--- src/rtl/fp_accum_seq.sv ---
`default_nettype none
// ============================================================================
// Module      : fp_accum_seq
// Description : Sequential reduction front-end for a combinational IEEE-754
//               single-precision adder. Operands arrive over a valid/ready
//               handshake. The running accumulator and the current operand
//               are presented to the adder, and the adder's sum is captured
//               after ADD_LAT stable cycles. On the operand flagged last, the
//               reduced sum and the element count are offered downstream.
// Revision    : 1.0 - initial release
// ----------------------------------------------------------------------------
// Parameters
//   CNT_W    width of the element counter / out_count (saturating)
//   ADD_LAT  cycles the adder inputs are held before add_sum is captured
//            (legal range 1..4)
// Ports
//   clk, rst_n            clock (rising edge), asynchronous active-low reset
//   in_valid/in_ready     operand handshake; in_ready is high only in IDLE
//   in_data, in_last      operand and end-of-vector flag, sampled together
//   add_a, add_b          to the adder: accumulator and operand registers
//   add_sum               from the adder
//   out_valid/out_ready   result handshake
//   out_data, out_count   reduced sum (accumulator) and operand count
// Optional feature
//   FP_ACC_ZERO_SKIP_EN   when defined, a non-first operand equal to +/-0
//                         bypasses the adder and costs a single cycle.
// ============================================================================
module fp_accum_seq #(
    parameter int CNT_W   = 16,
    parameter int ADD_LAT = 1
) (
    input  logic             clk,
    input  logic             rst_n,
    input  logic             in_valid,
    output logic             in_ready,
    input  logic [31:0]      in_data,
    input  logic             in_last,
    output logic [31:0]      add_a,
    output logic [31:0]      add_b,
    input  logic [31:0]      add_sum,
    output logic             out_valid,
    input  logic             out_ready,
    output logic [31:0]      out_data,
    output logic [CNT_W-1:0] out_count
);

    // Two bits cover the whole legal settle range (reload value 0..3).
    localparam int               LAT_W      = 2;
    localparam logic [LAT_W-1:0] C_LAT_LOAD = LAT_W'(ADD_LAT - 1);
    localparam logic [CNT_W-1:0] C_CNT_MAX  = '1;
    localparam logic [CNT_W-1:0] C_CNT_ONE  = CNT_W'(1);

    typedef enum logic [1:0] {
        S_IDLE = 2'd0,
        S_WAIT = 2'd1,
        S_DONE = 2'd2
    } state_t;

    state_t             r_state,     w_state_nxt;
    logic [31:0]        r_acc,       w_acc_nxt;
    logic [31:0]        r_opnd,      w_opnd_nxt;
    logic [CNT_W-1:0]   r_count,     w_count_nxt;
    logic               r_first,     w_first_nxt;
    logic               r_last_pend, w_last_pend_nxt;
    logic [LAT_W-1:0]   r_lat_cnt,   w_lat_cnt_nxt;

    logic               w_accept;
    logic [CNT_W-1:0]   w_count_inc;

    assign w_accept    = in_valid && (r_state == S_IDLE);
    // Counter sticks at all-ones instead of wrapping.
    assign w_count_inc = (r_count == C_CNT_MAX) ? r_count : (r_count + 1'b1);

`ifdef FP_ACC_ZERO_SKIP_EN
    logic w_is_zero;
    // Sign bit ignored so that both +0 and -0 are skipped.
    assign w_is_zero = (in_data[30:0] == 31'd0);
`endif

    always_ff @(posedge clk or negedge rst_n) begin
        if (!rst_n) begin
            r_state     <= S_IDLE;
            r_acc       <= 32'd0;
            r_opnd      <= 32'd0;
            r_count     <= '0;
            r_first     <= 1'b1;
            r_last_pend <= 1'b0;
            r_lat_cnt   <= '0;
        end else begin
            r_state     <= w_state_nxt;
            r_acc       <= w_acc_nxt;
            r_opnd      <= w_opnd_nxt;
            r_count     <= w_count_nxt;
            r_first     <= w_first_nxt;
            r_last_pend <= w_last_pend_nxt;
            r_lat_cnt   <= w_lat_cnt_nxt;
        end
    end

    always_comb begin
        w_state_nxt     = r_state;
        w_acc_nxt       = r_acc;
        w_opnd_nxt      = r_opnd;
        w_count_nxt     = r_count;
        w_first_nxt     = r_first;
        w_last_pend_nxt = r_last_pend;
        w_lat_cnt_nxt   = r_lat_cnt;

        case (r_state)
            S_IDLE: begin
                if (w_accept) begin
                    if (r_first) begin
                        // First operand seeds the accumulator directly; the
                        // adder is not involved.
                        w_acc_nxt   = in_data;
                        w_count_nxt = C_CNT_ONE;
                        w_first_nxt = 1'b0;
                        if (in_last) begin
                            w_state_nxt = S_DONE;
                        end
                    end
`ifdef FP_ACC_ZERO_SKIP_EN
                    else if (w_is_zero) begin
                        // Adding zero leaves the accumulator unchanged, so
                        // only the count moves and the adder is skipped.
                        w_count_nxt = w_count_inc;
                        if (in_last) begin
                            w_state_nxt = S_DONE;
                        end
                    end
`endif
                    else begin
                        w_opnd_nxt      = in_data;
                        w_last_pend_nxt = in_last;
                        w_lat_cnt_nxt   = C_LAT_LOAD;
                        w_state_nxt     = S_WAIT;
                    end
                end
            end

            S_WAIT: begin
                // acc and opnd are not touched here, keeping the adder
                // inputs stable for the whole settle window.
                if (r_lat_cnt != '0) begin
                    w_lat_cnt_nxt = r_lat_cnt - 1'b1;
                end else begin
                    w_acc_nxt   = add_sum;
                    w_count_nxt = w_count_inc;
                    w_state_nxt = r_last_pend ? S_DONE : S_IDLE;
                end
            end

            S_DONE: begin
                if (out_ready) begin
                    // acc is kept; the next first operand overwrites it.
                    w_state_nxt     = S_IDLE;
                    w_first_nxt     = 1'b1;
                    w_count_nxt     = '0;
                    w_last_pend_nxt = 1'b0;
                end
            end

            default: begin
                w_state_nxt = S_IDLE;
            end
        endcase
    end

    assign in_ready  = (r_state == S_IDLE);
    assign out_valid = (r_state == S_DONE);
    assign add_a     = r_acc;
    assign add_b     = r_opnd;
    assign out_data  = r_acc;
    assign out_count = r_count;

endmodule
`default_nettype wire

--- config.mk ---
export PLATFORM = asap7
export DESIGN_NAME = fp_accum_seq
export DESIGN_NICKNAME = d
export VERILOG_FILES = /design/src/rtl/fp_accum_seq.sv
export SDC_FILE = /design/constraint.sdc
export NUM_CORES = 1
export LEC_CHECK = 0
export ABC_AREA = 1
export BUFFER_PORTS_ARGS = -buffer_cell BUFx2_ASAP7_75t_R
export CORE_MARGIN = 1
export CORE_UTILIZATION = 57
export CORNER = BC
export DETAILED_ROUTE_END_ITERATION = 16
export HOLD_SLACK_MARGIN = 10.0
export PLACE_DENSITY = 0.88
export SETUP_SLACK_MARGIN = 40.0
export SYNTH_ARGS = -nofsm -noshare
export SYNTH_HDL_FRONTEND = slang
export SYNTH_SLANG_ARGS = --single-unit
--- constraint.sdc ---
# times in ps, capacitances in fF
create_clock -name clk -period 400 [get_ports clk]
set_input_delay 80 -clock clk [delete_from_list [all_inputs] [get_ports clk]]
set_output_delay 80 -clock clk [all_outputs]
set_load 5 [all_outputs]
==> impl_metrics.ini, run 1 <==
[outcome]
status = finished, final reports clean

[timing]
slew_violations = 0
max_clock_freq_mhz = 3600
setup_viol = 0
hold_ws_ps = 48.2
fin_crit_ps = 278
clock_skew_ps = 2.84
rsz0062_at_grt = no
hold_violations = 0
setup_tns_ps = 0
tightest_slew_ps = 182
post-route-period-util_pct = 69.4
slew_headroom_pct = 43.1

[cells_and_area]
drive_gt1_share_pct = 30.8
stdcell_count = 926
n_antenna_cell = 0
area_growth_pct = 23.0
final_cell_mix = 182 x BUFx2, 121 x INVx1, 98 x NOR2x1
fin_util_pct = 71.9
final_common_cell = BUFx2
nNetsFinal = 906

[clock_tree]
cts.path.max_buffers = 2
cts_resized = 0
cts_hold_buf = 0
cts.sinks = 86
cts_buffers = 9
clk_latency_ps = 49
path_clk_slew_ps = 20
postCtsSetupRepairBufs = 0
h-tree-depth = 3
root_buffer = BUFx4
cts_tree = built

[routing]
vias = 5779
viasPerCell = 6.24
drt-wirelength-per-cell_um = 1.76
dr.first_iter.drc_count = 124
routed_wl_um = 1630
final_antenna_net_count = 0
drc = 0
firstDrtPassIters = 3
wl_m2_um = 545
wl_m3_um = 743
route.m4.wl_um = 251

[grt]
track_usage_pct = 10.9
grt-busiest-layer = M2
grt_pass1_wl_um = 2570
grt_use_m3_pct = 20.6
grt-ovfl-total = 0
grt_pass1_vias = 5434
grt_max_degree = 77
m4_usage_pct = 3.67
use_m2_pct = 25.5

[placed_design]
portBuffers = 182
routabilityCongestion = 0.563
placedCellCount = 910
place_hpwl_um = 1260

[die]
dieArea_um2 = 184
start_util_pct = 58.4
num_rows = 42
die_y_um = 13.6
coreArea_um2 = 130
die_w_um = 13.6
io_pins = 183

[synthesis]
async_flop_share_pct = 100
synth_ff_type = DFFASRHQNx1
syn_area_um2 = 76.2
ys_seq_elements = 86
yosys.cell_types.count = 29
avgSynthCellArea_um2 = 0.124
postSynthCellCount = 613
ys.warnings.count = 1
ys_seq_area_share_pct = 42.8

[worst_setup_path]
cp.required_ps = 435
crit_type = register to register
cp-end-kind = register
cp.arrival_ps = 313
path_max_fanout = 38
cp-start-kind = register

[run]
drv_cap = 0

[pwr]
static-leakage-power_nw = 43.9
ir_worst_vdd_v = 0.00713
p_per_area_nw_per_um2 = 23700

[worst_hold_path]
min_path_type = register to register
## synthesized netlist by cell type, drive strengths merged, types with 2 or more instances
master       n  area [um^2]
AND2         5        0.496
AND3         5        0.554
AO21        75         6.56
AOI21        6        0.700
BUF         59         4.65
DFFASRHQN   86         32.6
INV        124         5.57
NAND2       62         5.77
NAND3        3        0.481
NOR2       103         9.30
NOR3         3        0.481
OA21        33         3.37
OAI21       41         4.78
OR4          2        0.204
XOR2         2        0.321
## metal layers
metal  share of wire (%)  vias up
M2                    34     3019
M3                    46      465
M1                     -     2197
M6                     0        0
M5                   5.3        0
M4                    15       98
M7                     0        -
## report_power, final
| group | switching [mW] | internal, mW | total, mW |
|---|---|---|---|
| Clock | 0.114 | 0.120 | 0.234 |
| Combinational | 0.877 | 0.515 | 1.39 |
| Sequential | 0.0923 | 0.501 | 0.593 |
| Total | 1.08 | 1.14 | 2.22 |
## final timing paths
kind,startpoint,end,slack [ps],depth (start not counted)
worst max-delay path,r_state[1],add_a[12],122,7
worst min-delay path,add_b[27],add_b[27],48,2
worst max register to register,r_state[1],add_a[12],122,7
worst min register to register,add_b[27],add_b[27],48,2
max in group asynchronous,rst_n,add_a[17],250,2
min in group asynchronous,rst_n,add_b[16],48,1
## sequential cells by signal (all words and copies together) (netlist names)
signal,count
r_last_pend,1
out_count,16
r_lat_cnt,2
add_a,32
r_first,1
add_b,32
r_state,2
## through the flow
stage / worst slack, ps / total power [mW] / area, um^2
after global placement: 142 / 1.97 / 91.7
after floorplan: 196 / 1.78 / 79.9
after global routing: 118 / 2.29 / 93.7
final: 122 / 2.22 / 93.7
after detailed placement: 137 / 1.99 / 91.7
after CTS: 126 / 2.22 / 93.7
## logic make-up (layout without fill, tap and decap cells)
kind of cell    after synthesis  count (layout)  share of synthesized area, %
buf+inv                     183             327                          13.4
simple gates                185             185                          23.0
other cells                   1              86                        0.0574
flops                        86              86                          42.8
xor+xnor                      2               2                         0.421
compound gates              156             156                          20.4
## worst max-delay path, cell delays in order (launching register included)
cell and delay [ps]:
DFFASRHQNx1 81, NAND2x2 27, NOR2x1 22, NOR2x1 16, NAND2x2 30, BUFx6f 34, NAND2x1 16, OA21x2 17
## layout make-up
cell class,instances,area [um^2]
well taps,84,2.45
inverters,124,5.57
fillers,686,36.7
tie cells,86,3.76
clock inverters,3,0.262
repair buffers,187,13.9
multi-input cells,343,33.4
clock buffers,13,1.79
flip-flops and latches,86,32.6
Power figures use the tool's default switching activity.
==> run 2: changes to the inputs <==
--- a/config.mk
+++ b/config.mk
@@ -8,11 +8,11 @@
 export ABC_AREA = 1
 export BUFFER_PORTS_ARGS = -buffer_cell BUFx2_ASAP7_75t_R
 export CORE_MARGIN = 1
-export CORE_UTILIZATION = 57
+export CORE_UTILIZATION = 53
 export CORNER = BC
 export DETAILED_ROUTE_END_ITERATION = 16
 export HOLD_SLACK_MARGIN = 10.0
-export PLACE_DENSITY = 0.88
+export PLACE_DENSITY = 0.83
 export SETUP_SLACK_MARGIN = 40.0
 export SYNTH_ARGS = -nofsm -noshare
 export SYNTH_HDL_FRONTEND = slang
==> constraint.sdc (replaced) <==
# times in ps, capacitances in fF
create_clock -name clk -period 280 [get_ports clk]
set_input_delay 56 -clock clk [delete_from_list [all_inputs] [get_ports clk]]
set_output_delay 56 -clock clk [all_outputs]
set_load 5 [all_outputs]
==> impl_metrics.ini, run 2 (same netlist as run 1, synthesis figures left out) <==
[timing]
slew_violations = 0
tightest_slew_ps = 110
clock_skew_ps = 2.48
fin_crit_ps = 233
setup_tns_ps = 0
setup_viol = 0
hold_violations = 0
slew_headroom_pct = 65.7
rsz0062_at_grt = no
max_clock_freq_mhz = 4300
post-route-period-util_pct = 83.1

[grt]
grt-ovfl-total = 0
grt_pass1_wl_um = 2640
track_usage_pct = 10.5
grt_max_degree = 41
grt_pass1_vias = 5555

[worst_setup_path]
worst_r2r_endpoint = out_count[14]
crit_type = register to register
cp-end-kind = register
crit_start = r_state[1]
cp.required_ps = 313
cp.arrival_ps = 266
r2r-start = r_state[1]
endpoint = out_count[14]
r2r_cells = 7
path_max_fanout = 37
cp_top_family = simple AND/OR/NAND/NOR gates
cp_cell_sequence = BUFx6f, INVx8, NOR2x2, BUFx6f, NAND3x1, NAND2x2, OAI21x1
reg2reg_setup_slack_ps = 47
slowest_delay_ps = 47
cp_num_buf_inv = 3
worst-path-stages = 7
cp-start-kind = register
cp_slowest_cell = DFFASRHQNx1
cpMostUsedCell = BUFx6f

[die]
coreArea_um2 = 142
dieArea_um2 = 196
die_y_um = 14.0
io_pins = 183
die_w_um = 14.0
start_util_pct = 53.8
num_rows = 44

[routing]
drt-wirelength-per-cell_um = 1.77
dr.first_iter.drc_count = 116
routed_wl_um = 1660
viasPerCell = 6.11
firstDrtPassIters = 3
vias = 5743
drc = 0
final_antenna_net_count = 0

[worst_hold_path]
min_path_type = primary input to asynchronous set/reset pin

[cells_and_area]
final_area_um2 = 94.7
final_cell_mix = 183 x BUFx2, 121 x INVx1, 98 x NOR2x1
n_antenna_cell = 0
stdcell_count = 940
nNetsFinal = 917
area_growth_pct = 24.3
drive_gt1_share_pct = 31.6
final_common_cell = BUFx2

[outcome]
status = finished, final reports clean

[run]
drv_cap = 0

[placed_design]
place_hpwl_um = 1310
placedCellCount = 921
routabilityCongestion = 0.565
placed_area_um2 = 92.5
portBuffers = 182

[clock_tree]
cts_buffers = 9
h-tree-depth = 3
cts_hold_buf = 0
cts.path.max_buffers = 2
cts_tree = built
root_buffer = BUFx4
cts.sinks = 86
clk_latency_ps = 48
cts_resized = 0
path_clk_slew_ps = 18

[pwr]
static-leakage-power_nw = 44.9
p_per_area_nw_per_um2 = 33600
ir_worst_vdd_v = 0.0117
run 2: stage by stage:
| stage | hold WS, ps | worst slack, ps | utilization (%) | power, mW |
|---|---|---|---|---|
| floorplan | 30.2 | 83.3 | - | 2.54 |
| global placement | 47.5 | 58.5 | 65.2 | 2.85 |
| detailed placement | 47.5 | 50.8 | 65.2 | 2.87 |
| CTS | 18.7 | 64.1 | 66.8 | 3.20 |
| global route | 17.7 | 46.7 | 66.8 | 3.29 |
| finish | 18.3 | 47.3 | 66.8 | 3.19 |
run 2: worst min path at each step:
stage	start	end	cells past startpoint
after floorplan	rst_n	r_first	0
after global placement	add_b[8]	add_b[8]	2
after detailed placement	add_b[26]	add_b[26]	2
after CTS	rst_n	add_b[29]	1
after global routing	rst_n	add_b[29]	1
final	rst_n	add_b[29]	1
run 2: per-layer routing:
layer	GRT usage (%)	vias to the layer above	wire (um)
M7	0	-	0
M6	0	0	0
M5	4.05	0	83
M4	3.37	105	225
M3	21.0	451	801
M2	23.1	2969	551
M1	-	2218	-
run 2: where the power goes:
group | internal (mW) | switching (mW) | total (mW)
logic | 0.769 | 1.28 | 2.05
registers | 0.716 | 0.112 | 0.828
clock network | 0.149 | 0.155 | 0.304
total | 1.63 | 1.55 | 3.19
run 2: area by class of cell:
type / count / area, um^2
clock buffer: 13 / 1.63
clock inverter: 2 / 0.160
fill: 780 / 47.1
inverter: 124 / 5.57
multi-input combinational: 343 / 33.4
sequential: 86 / 32.6
tap: 88 / 2.57
tie: 86 / 3.76
timing repair buffer: 198 / 15.0
run 2: timing repair:
item | CTS | global route
setup buffers | 4 | 0
setup endpoints to repair | 1 | 0
hold endpoints to repair | 0 | 0
